## src/rtl/controller_poller.sv

```systemverilog
// controller_poller: periodically polls a one-wire game controller and latches its 32-bit button word
module controller_poller #(
    parameter int CLKS_PER_US   = 50,
    parameter int POLL_INTERVAL = 833333,
    parameter int TIMEOUT_US    = 8
) (
    input  logic        clock,
    input  logic        reset,
    input  logic        data_in,
    output logic        drive_low,
    output logic [31:0] buttons,
    output logic        valid,
    output logic        connected
);
    localparam int U  = CLKS_PER_US;
    localparam int TO = TIMEOUT_US * U;
    localparam int M0 = POLL_INTERVAL > TO ? POLL_INTERVAL : TO;
    localparam int M  = M0 > 4 * U ? M0 : 4 * U;
    localparam int CW = $clog2(M + 1);
    localparam logic [CW-1:0] POLL_LAST = CW'(POLL_INTERVAL - 1);
    localparam logic [CW-1:0] BIT_LAST  = CW'(4 * U - 1);
    localparam logic [CW-1:0] STOP_LAST = CW'(3 * U - 1);
    localparam logic [CW-1:0] HALF_LAST = CW'(2 * U - 1);
    localparam logic [CW-1:0] TO_LAST   = CW'(TO - 1);
    localparam logic [CW-1:0] SHORT     = CW'(U);
    localparam logic [CW-1:0] LONG      = CW'(3 * U);
    localparam logic [7:0]    CMD       = 8'h01;

    typedef enum logic [2:0] {IDLE, TX, WAIT_RX, RX, STOP} state_t;

    state_t        state, state_n;
    logic [CW-1:0] cnt, cnt_n;
    logic [4:0]    bits, bits_n;
    logic [31:0]   shift, shift_n, buttons_n;
    logic          s1, s2, s_prev, fall;
    logic          drive_low_n, valid_n, connected_n;

    assign fall = s_prev & ~s2;

    always_ff @(posedge clock) begin
        if (reset) begin
            state     <= IDLE;
            cnt       <= '0;
            bits      <= '0;
            shift     <= '0;
            s1        <= 1'b1;
            s2        <= 1'b1;
            s_prev    <= 1'b1;
            drive_low <= 1'b0;
            buttons   <= '0;
            valid     <= 1'b0;
            connected <= 1'b0;
        end else begin
            state     <= state_n;
            cnt       <= cnt_n;
            bits      <= bits_n;
            shift     <= shift_n;
            s1        <= data_in;
            s2        <= s1;
            s_prev    <= s2;
            drive_low <= drive_low_n;
            buttons   <= buttons_n;
            valid     <= valid_n;
            connected <= connected_n;
        end
    end

    // cnt times the current phase; in RX it runs from the latest falling edge so it serves both sampling and timeout
    always_comb begin
        state_n     = state;
        cnt_n       = cnt + 1'b1;
        bits_n      = bits;
        shift_n     = shift;
        buttons_n   = buttons;
        valid_n     = 1'b0;
        connected_n = connected;
        case (state)
            IDLE: if (cnt == POLL_LAST) begin
                state_n = TX;
                cnt_n   = '0;
                bits_n  = '0;
            end
            TX: if (cnt == ((bits == 5'd8) ? STOP_LAST : BIT_LAST)) begin
                cnt_n  = '0;
                bits_n = bits + 1'b1;
                if (bits == 5'd8) state_n = WAIT_RX;
            end
            WAIT_RX: if (fall) begin
                state_n = RX;
                cnt_n   = '0;
                bits_n  = '0;
            end else if (cnt == TO_LAST) begin
                state_n     = IDLE;
                cnt_n       = '0;
                connected_n = 1'b0;
            end
            RX: if (fall) begin
                cnt_n = '0;
            end else if (cnt == HALF_LAST) begin
                shift_n = {shift[30:0], s2};
                bits_n  = bits + 1'b1;
                if (bits == 5'd31) begin
                    state_n = STOP;
                    cnt_n   = '0;
                end
            end else if (cnt == TO_LAST) begin
                state_n     = IDLE;
                cnt_n       = '0;
                connected_n = 1'b0;
            end
            STOP: if (cnt == HALF_LAST) begin
                state_n     = IDLE;
                cnt_n       = '0;
                buttons_n   = shift;
                valid_n     = 1'b1;
                connected_n = 1'b1;
            end
            default: state_n = IDLE;
        endcase
        // bit index 8 is the stop bit, which shares the short low time of a '1'
        drive_low_n = (state_n == TX) &&
                      (cnt_n < (((bits_n == 5'd8) || CMD[3'd7 - bits_n[2:0]]) ? SHORT : LONG));
    end
endmodule
```

## config.mk

```make
export PLATFORM = asap7
export DESIGN_NAME = controller_poller
export DESIGN_NICKNAME = d
export VERILOG_FILES = /design/src/rtl/controller_poller.sv
export SDC_FILE = /design/constraint.sdc
export NUM_CORES = 1
export LEC_CHECK = 0
export ABC_CLOCK_PERIOD_IN_PS = 1200
export BUFFER_PORTS_ARGS = -buffer_cell BUFx2_ASAP7_75t_R
export CAP_MARGIN = 25
export CORE_UTILIZATION = 35
export CORNER = WC
export DETAILED_ROUTE_END_ITERATION = 16
export SYNTH_ARGS = -nofsm -noshare
export SYNTH_HDL_FRONTEND = slang
export SYNTH_SLANG_ARGS = --single-unit
```

## constraint.sdc

```tcl
# times in ps, capacitances in fF
create_clock -name clock -period 1200 [get_ports clock]
set_clock_uncertainty 20 [all_clocks]
set_input_delay 60 -clock clock [delete_from_list [all_inputs] [get_ports clock]]
set_output_delay 60 -clock clock [all_outputs]
set_load 1 [all_outputs]
```

Word level (Yosys, flattened, before mapping)
Memories as Yosys holds them, arrays and structs flattened.
Cells that the tools add are included.
{"block": "word_totals", "ff_bits": 98, "latchBits": 0, "mem_bits_rw": 0, "mem_bits_ro": 8, "in_bits": 3, "output_inout_bits": 35, "word_cells": 80, "memories": 1}
{"memory": "(no name shown)", "words": 8, "word_bits": 1, "read_ports": 1, "rd_clocked_by_memory_dff": 0, "wr": 0, "line_no": "122", "rtl": "(cnt_n < (((bits_n == 5'd8) || CMD[3'd7 - bits_n[2:0]]) ? SHORT : LONG));"}
{"block": "classes", "add_sub_neg": 3, "mul": 0, "div_mod_pow": 0, "n_lt_le_gt_ge": 2, "eq_ne": 16, "n_shift": 0, "n_mux": 35, "bitwise": 4, "n_reduce_logical": 8}
{"op": "20-bit two-way mux", "n": 8}
{"op": "20-bit case mux with 5 select lines", "n": 1}
{"op": "3-bit two-way mux", "n": 9}
{"op": "5-bit two-way mux", "n": 5}
{"op": "20-bit by 1-bit adder with 20-bit output, second input constant", "n": 1}
{"op": "20-bit equality test, second input constant", "n": 1}
{"op": "20-bit by 7-bit equality test with 1-bit output, second input constant", "n": 1}
{"op": "20-bit by 8-bit equality test with 1-bit output", "n": 1}
{"op": "20-bit by 9-bit equality test with 1-bit output, second input constant", "n": 1}
{"op": "20-bit by 8-bit less-than comparator with 1-bit output", "n": 1}
{"op": "5-bit case mux with 4 select lines", "n": 1}
{"op": "3-bit case mux with 5 select lines", "n": 1}
{"op": "5-bit by 4-bit equality test with 1-bit output, second input constant", "n": 2}
{"op": "8-bit two-way mux", "n": 1}
{"op": "2-bit != test, second input constant", "n": 4}
{"op": "1-bit two-way mux", "n": 7}
{"op": "7-bit two-way mux", "n": 1}
{"op": "3-bit by 1-bit equality test with 1-bit output, second input constant", "n": 2}
{"op": "3-bit by 2-bit equality test with 1-bit output, second input constant", "n": 2}
{"op": "5-bit by 1-bit adder with 5-bit output, second input constant", "n": 1}
{"op": "5-bit equality test, second input constant", "n": 1}
{"op": "5-bit AND reduction", "n": 1}
{"op": "3-bit by 4-bit less-than comparator with 1-bit output, second input constant", "n": 1}
{"op": "3-bit equality test, second input constant", "n": 1}
{"op": "other kinds (11)", "n": 13}

Depth between registers and ports, before layout
Gate-level depths: netlist of the first run.
{"block": "depth", "ltp_word": 12, "mapped_depth": 11, "mapped_depth_nobuf": 9}

Worst setup path before layout of the first run
Ideal clock, no wire load.
{"block": "synth_path", "path_kind": "register to register", "from": "reg cnt[3]", "to": "reg drive_low", "setup_time_ps": 29.9, "t_arrival_ps": 622.4, "t_required_ps": 1150.1, "slack_ps": 527.7, "stages_incl_launch_ff": 11, "n_path_buf": 1, "period_less_slack_ps": 672.3, "path_cell_list": "DFFHQNx1 > BUFx6f > OR4x2 > OR3x1 > OR3x2 > OR2x6 > OR5x1 > XNOR2x1 > AO21x1 > OR5x1 > AOI221x1"}
{"block": "synth_via", "elab_chain_cells": 11, "word_cells_on_any_way": 36, "cone_classes": "2 x add/sub; 1 x order compare; 6 x eq/ne; 24 x mux; 2 x reduce/logical; 1 x memory"}
{"element": "start: declaration", "line_no": "32", "rtl": "logic [CW-1:0] cnt, cnt_n;"}
{"element": "start signal: assignment", "line_no": "55", "rtl": "cnt <= cnt_n;"}
{"element": "20-bit by 7-bit equality test with 1-bit output", "line_no": "99, 111"}
{"element": "5-bit two-way mux", "line_no": "99", "rtl": "end else if (cnt == HALF_LAST) begin"}
{"element": "5-bit two-way mux", "line_no": "97", "rtl": "RX: if (fall) begin"}
{"element": "5-bit case mux with 4 select lines", "line_no": "77", "rtl": "case (state)"}
{"element": "3-bit subtractor", "line_no": "122"}
{"element": "memory 8 x 1 bit"}
{"element": "1-bit two-way mux (not written as such)", "line_no": "122"}
{"element": "1-bit logical OR", "line_no": "122"}
{"element": "8-bit two-way mux", "line_no": "122"}
{"element": "20-bit by 8-bit less-than comparator with 1-bit output", "line_no": "122"}
{"element": "1-bit logical AND (*)", "line_no": "121", "rtl": "drive_low_n = (state_n == TX) &&"}
{"element": "end signal: assignment", "line_no": "61", "rtl": "drive_low <= drive_low_n;"}
{"element": "end: declaration", "line_no": "10", "rtl": "output logic drive_low,"}
Every way passes the cells marked *; elsewhere a longest branch is shown, timed or not. The select of a mux whose other input is x is not followed.
A chain may end at the register's enable or synchronous reset.

Final worst setup path of the first run
{"block": "layout_path", "from": "reg cnt[11]", "to": "reg cnt[1]"}
{"block": "layout_via", "elab_chain_cells": 5, "word_cells_on_any_way": 12, "cone_classes": "4 x eq/ne; 8 x mux"}
{"element": "20-bit by 9-bit equality test with 1-bit output", "line_no": "92, 106"}
{"element": "20-bit two-way mux", "line_no": "92, 106"}
{"element": "20-bit two-way mux", "line_no": "99"}
{"element": "20-bit two-way mux", "line_no": "97"}
{"element": "20-bit case mux with 5 select lines (*)", "line_no": "77"}
Every way passes the cells marked *; elsewhere a longest branch is shown, timed or not.

==> out/qor.yml, run 1 <==
route:
  wl_m2_um: 524
  m4_length_um: 83
  drt_wl_total_mm: 1.28
  wl_m3_um: 653
  viasPerCell: 6.77
  drt_pass1_iterations: 4
  routed-via-count: 4742
  postRouteAntennaNets: 0
  drcViolationCount: 0
  wl_per_cell_um: 1.83
  drt_iter0_markers: 117
sta:
  drv_slew: 0
  setup_viol: 0
  rsz0062_at_grt: "no"
  worst_slew_pin_slew_ps: 206
  fin_crit_sh_pct: 64.7
  max_freq_mhz: 1290
  relSlewSlack_pct: 35.7
  fin_crit_ps: 777
  finalHoldViolations: 0
  tns_ps: 0
synthesis:
  synth_warnings: 1
  yosysSeqAreaShare_pct: 38.3
  post-synth-top-area-fraction_pct: 38.3
  ys_ff_latch: 98
  ys_types: 36
  async_reset_ff_share_pct: 0
  synth.largest_area_cell: "DFFHQNx1"
  syn_area_um2: 74.5
  postSynth.topFlopCell: "DFFHQNx1"
  syn_inst: 631
  synth_nets: 634
  ys_top_cells_by_area: "DFFHQNx1 38%, OA211x2 10%, BUFx2 9.7%, AO21x1 8.8%, INVx1 5.5%"
  synth_area_per_cell_um2: 0.118
grt:
  grt_pass1_wl_mm: 2.09
  grt_pass1_vias: 4510
  grt_usage_pct: 5.65
  grt_max_degree: 47
  grt-ovfl-total: 0
floorplanning:
  pin_count: 38
  core_um2: 208
  core.rowCount: 53
  chipWidth_um: 16.6
  die_h_um: 16.6
  initial_utilization_pct: 35.8
  die-area_um2: 275
critical_path:
  max_stage_delay_ps: 115
  r2r_end: "cnt[1]"
  cp-startpoint: "cnt[11]"
  critPathMaxFanout: 26
  required_ps: 1278
  crit_type: "flop to flop"
  cp_slowest_cell: "DFFHQNx1"
  critical_path_depth: 9
  rr_worst_depth: 9
  r2r-start: "cnt[11]"
  reg2reg_setup_slack_ps: 423
  crit_buf_inv: 1
  crit_path_start_kind: "flop"
  cp_top_family: "simple AND/OR/NAND/NOR gates"
  crit_chain: "AND5x1, AND3x1, AND4x1, BUFx2, NAND2x1, OA21x2, AOI211x1, NOR2x1, AND2x2"
  worst_ep_arrival_time_ps: 855
  cp-end-kind: "flop"
  cp-endpoint: "cnt[1]"
clock_tree:
  cts.path.max_buffers: 2
  clkLatencyLatePin_ps: 99
  cts_tree: "done"
  cts_max_level: 3
  numCtsBuffers: 9
  cts_setup_buffers: 0
  cts.repair.resized: 0
  clock_sinks: 98
  clkTransAtPathRegs_ps: 46
  cts_root_buffer: "BUFx4"
placed_design:
  portBuffers: 37
  placed_cells: 678
  place_area_um2: 73.2
  dpl.hpwl_um: 901
  gp_congestion: 0.562
pwr:
  power_switching_share_pct: 21.7
  combPwrFrac_pct: 2.3
  vdd.ir_drop.worst_v: 0.000751
  pwr-share-seq_pct: 54.4
  powerDensity_nw_per_um2: 1830
  p_int_mw: 0.109
  p_switching_mw: 0.0305
  clkPwrFrac_pct: 43.4
  p_leak_nw: 1090
cells_and_area:
  final_nets: 592
  finalNonFillerCells: 700
  area_growth_pct: 3.29
  design_area_um2: 77.0
  drive_above_1_share_pct: 32.3
  antenna_cells: 0
job:
  drv_cap: 0
status:
  outcome: "finished, final reports clean"
hold_path:
  hold_path.class: "input pin to flop"
==> sequential cells by signal, indices dropped and copies added (netlist names), 3 cells and up <==
register	flops
bits	5
state	3
buttons	32
cnt	20
shift	32
==> Yosys cell counts, types with 3 or more instances <==
cell / number
AND5x1: 6
OR2x2: 11
OR4x1: 3
AND2x2: 22
NAND2x1: 24
AND3x1: 32
XNOR2x2: 4
OR3x1: 21
OA211x2: 65
NOR2x1: 20
DFFHQNx1: 98
XOR2x2: 5
INVx1: 93
AO21x1: 75
OA21x2: 14
AND4x1: 9
AO22x1: 3
BUFx2: 99
==> logic make-up after synthesis <==
group / share of synthesized area (%)
simple gates: 19.5
flops: 38.3
compound gates: 24.2
xor+xnor: 2.17
buf+inv: 15.7
==> worst reg2reg max path, delay by kind of cell, from the launching register on <==
| kind | cells | stage delay (ps) |
|---|---|---|
| AND/OR/NAND/NOR | 6 | 440 |
| flip-flops | 1 | 115 |
| buffers and inverters | 1 | 108 |
| AO/OA/AOI/OAI | 2 | 93 |
==> placed cells by master (no fill, tap or decap), drive strengths merged, types with 3 or more instances in the layout <==
master   instances
AND4             9
NOR2            20
AND3            32
OA211           65
XOR2             5
AO22             3
AND2            22
DFFHQN          98
INV             94
OA21            14
AND5             6
OR3             22
OR4              4
XNOR2            5
AO21            75
CKINVDC          3
NAND2           24
BUF             62
OR2             12
==> cell type report <==
class                           count  area, um2
Clock inverter                      4       1.12
Fill cell                         992        131
Tap cell                          106       3.09
Multi-Input combinational cell    337       34.2
Timing Repair Buffer               50       3.65
Clock buffer                       12       2.23
Inverter                           93       4.08
Sequential cell                    98       28.6
==> metrics by stage <==
stage	worst slack (ps)	hold WS [ps]	power [mW]	util (%)
final	423	25.4	0.141	37.0
after global placement	444	53.0	0.0828	35.2
after floorplan	528	47.4	0.0830	-
after detailed placement	427	52.0	0.0828	35.2
after global routing	382	18.5	0.144	37.0
after CTS	421	22.3	0.142	37.0
==> worst min-delay path by stage <==
| stage | start | endpoint | cells past startpoint |
|---|---|---|---|
| 6_report | reset | bits[3] | 4 |
| 5_1_grt | reset | bits[3] | 4 |
| 4_1_cts | reset | bits[3] | 4 |
| 3_5_place_dp | s1 | s2 | 1 |
| 3_3_place_gp | s1 | s2 | 1 |
| 2_1_floorplan | s1 | s2 | 1 |
==> what timing repair did <==
action	4_1_cts	5_1_grt
endpoints found under the hold margin	6	0
setup endpoints to repair	0	0
hold buffers	6	0
==> routing by layer <==
| layer | part of all wire, % | global-route usage (%) | vias up |
|---|---|---|---|
| M1 | - | - | 1977 |
| M2 | 41 | 12.4 | 2543 |
| M3 | 51 | 11.8 | 193 |
| M4 | 6.5 | 1.93 | 29 |
| M5 | 1.6 | 1.21 | 0 |
| M6 | 0 | 0 | 0 |
| M7 | 0 | 0 | - |
==> power groups by stage <==
| stage | Sequential, mW | Combinational, mW | Clock, mW |
|---|---|---|---|
| 2_1_floorplan | 0.0796 | 0.00345 | 0 |
| 3_3_place_gp | 0.0799 | 0.00291 | 0 |
| 3_5_place_dp | 0.0799 | 0.00292 | 0 |
| 4_1_cts | 0.0765 | 0.00319 | 0.0620 |
| 5_1_grt | 0.0766 | 0.00331 | 0.0644 |
| 6_report | 0.0765 | 0.00318 | 0.0610 |
No activity file was read; power rests on OpenSTA's default activity.
==> inputs of run 2 (changes only) <==
Settings changed: ABC_AREA set to 1, ABC_CLOCK_PERIOD_IN_PS 1200 to 735.
Clock period 1200 ps to 735 ps, I/O delays scaled along.
==> run 2 against run 1 <==
- total power increased by 54%
- setup slack got worse by 360 ps
- flip-flop and latch count unchanged
- count of clock-buffer cells in the layout is 3 lower
==> out/qor.yml, run 2 <==
status:
  outcome: "finished, final reports clean"
synthesis:
  ys_ff_latch: 98  # unchanged
  post-synth-top-area-fraction_pct: 36.3  # -2.0 points
  yosysSeqAreaShare_pct: 36.3  # -2.0 points
  postSynth.topFlopCell: "DFFHQNx1"
  synth_warnings: 1  # unchanged
  syn_inst: 663  # +5.1%
  synth_nets: 666  # +5.0%
  synth.largest_area_cell: "DFFHQNx1"
  synth_common_cells: "115 x INVx1, 98 x DFFHQNx1, 66 x OA21x2, 58 x BUFx2"
  syn_area_um2: 78.6  # +5.5%
  ys_top_cells_by_area: "DFFHQNx1 36%, OA21x2 8.6%, INVx1 6.4%, NAND2x1 5.8%, NOR2x1 5.8%"
  yosysMostFrequentCell: "INVx1"
  ys_types: 32  # -11%
  async_reset_ff_share_pct: 0  # unchanged
  synth_area_per_cell_um2: 0.119  # +0.43%
hold_path:
  hold_path.class: "input pin to flop"
  hp-start: "reset"
  hold-path-cell-count: 3  # -1
  whs_endpoint: "state[2]"
route:
  routed-via-count: 5015  # +5.8%
  wl_m3_um: 663  # +1.5%
  wl_m2_um: 583  # +11%
  drt_wl_total_mm: 1.36  # +6.2%
  wl_per_cell_um: 1.75  # -4.1%
  drt_iter0_markers: 95  # -19%
  drt_pass1_iterations: 3  # -1
  viasPerCell: 6.47  # -4.5%
  drcViolationCount: 0  # unchanged
  dr.max_layer_used: "M5"
  postRouteAntennaNets: 0  # unchanged
  m4_length_um: 89  # +7.2%
critical_path:
  crit_type: "flop to flop"
  crit_path_start_kind: "flop"
  required_ps: 814  # -464 ps
  rr_worst_depth: 14  # +5
  reg2reg_setup_slack_ps: 61  # -362 ps
  worst_ep_arrival_time_ps: 753  # -102 ps
  critPathMaxFanout: 19  # -27%
  r2r-start: "cnt[4]"
  cp-end-kind: "flop"
  cp-startpoint: "cnt[4]"
  r2r_end: "drive_low"
pwr:
  p_leak_nw: 1150  # +6.1%
  vdd.ir_drop.worst_v: 0.000849  # +13%
  powerDensity_nw_per_um2: 2590  # +42%
placed_design:
  portBuffers: 37  # unchanged
  placed_cells: 755  # +11%
  dpl.hpwl_um: 962  # +6.8%
  gp_congestion: 0.555  # -1.2%
clock_tree:
  cts_tree: "done"
  cts.path.max_buffers: 2  # unchanged
  cts_root_buffer: "BUFx4"
  cts_max_level: 3  # unchanged
  numCtsBuffers: 9  # unchanged
  clkLatencyLatePin_ps: 101  # +2 ps
  clkTransAtPathRegs_ps: 52  # +6 ps
  cts_setup_buffers: 0  # unchanged
  clock_sinks: 98  # unchanged
sta:
  hold_ws_ps: 5.81  # -19.6 ps
  fin_crit_sh_pct: 91.7  # +27 points
  setup_viol: 0  # unchanged
  rsz0062_at_grt: "no"
  max_freq_mhz: 1480  # +15%
  worst_slew_pin_slew_ps: 259  # +53.0 ps
  relSlewSlack_pct: 19.1  # -17 points
  drv_slew: 0  # unchanged
  fin_crit_ps: 674  # -103 ps
  finalHoldViolations: 0  # unchanged
  tns_ps: 0  # unchanged
grt:
  grt_usage_pct: 5.94  # +0.29 points
  grt_max_degree: 75  # +60%
  grt_pass1_wl_mm: 2.23  # +6.9%
  grt-ovfl-total: 0  # unchanged
  grt_pass1_vias: 4782  # +6.0%
cells_and_area:
  antenna_cells: 0  # unchanged
  area_growth_pct: 6.12
  final_cell_mix: "114 x INVx1, 98 x DFFHQNx1, 66 x OA21x2, 52 x NOR2x1, 52 x NAND2x1"
  finalNonFillerCells: 775  # +11%
  final_common_cell: "INVx1"
  drive_above_1_share_pct: 32.3  # about the same
  reg.largest.list: "buttons (32), shift (32), cnt (20)"
  final_nets: 663  # +12%
floorplanning:
  pin_count: 38  # unchanged
  die_h_um: 17.0  # +2.4%
  core_um2: 222  # +6.9%
  core.rowCount: 55  # +3.8%
  initial_utilization_pct: 35.4  # -0.45 points
  die-area_um2: 289  # +4.8%
  chipWidth_um: 17.0  # +2.4%
job:
  drv_cap: 0  # unchanged
-- run 2: area by class of cell --
class	instances	area, um2
Fill cell	1102	139
Timing Repair Buffer	50	3.69
Clock buffer	9	0.919
Inverter	118	5.23
Tap cell	110	3.21
Multi-Input combinational cell	383	39.9
Clock inverter	7	1.90
Sequential cell	98	28.6
-- run 2: what timing repair did --
item / in CTS / in global routing
hold endpoints to repair: 13 / 0
gates resized for setup: 0 / 0
hold buffers: 4 / 0
-- run 2: how the worst max path moves through the flow --
stage,slack [ps],endpoint,depth (start not counted)
after floorplan,170,drive_low,12
after global placement,80,drive_low,12
after detailed placement,71,drive_low,13
after CTS,62,drive_low,14
after global routing,22,drive_low,14
final,61,drive_low,14
-- run 2: cell families after synthesis --
logic type	Yosys count	synth area share, %
and+or+nand+nor	188	23.7
AOI/OAI and AO/OA	184	24.8
DFF	98	36.3
xor gates and xnor gates	11	2.24
buffers and inverters	182	12.9
-- run 2: power breakdown --
part           internal [mW]  total, mW  switching, mW
sequential             0.124      0.126        0.00106
clock                 0.0250     0.0767         0.0517
combinational        0.00409     0.0137        0.00877
total                  0.154      0.216         0.0615
-- run 2: per-stage QoR --
stage          utilization [%]  power [mW]  instance area [um2]  setup slack (ps)
6_report                  37.6       0.216                 83.4              61.1
5_1_grt                   37.6       0.222                 83.4              21.7
4_1_cts                   37.6       0.218                 83.4              61.9
3_5_place_dp              36.2       0.145                 80.3              70.9
3_3_place_gp              36.2       0.145                 80.3              80.5
2_1_floorplan                -       0.143                 78.6               170
-- run 2: routing by layer --
| layer | track usage, % | up-vias |
|---|---|---|
| M7 | 0 | - |
| M6 | 0 | 0 |
| M5 | 1.27 | 0 |
| M4 | 1.98 | 36 |
| M3 | 11.7 | 160 |
| M2 | 14.0 | 2731 |
| M1 | - | 2088 |
-- run 2: worst max-delay path, stage by stage, from the launching register on --
cell      delay [ps]
DFFHQNx1         118
INVx1             60
NOR2x1            31
NAND2x1           24
NOR2x1            18
NAND2x1           31
OAI21x1           26
OAI21x1           40
NAND2x2           48
NAND2x2           89
INVx1             51
AOI21x1           36
AOI21x1           25
AOI21x1           29
NOR2x2            20
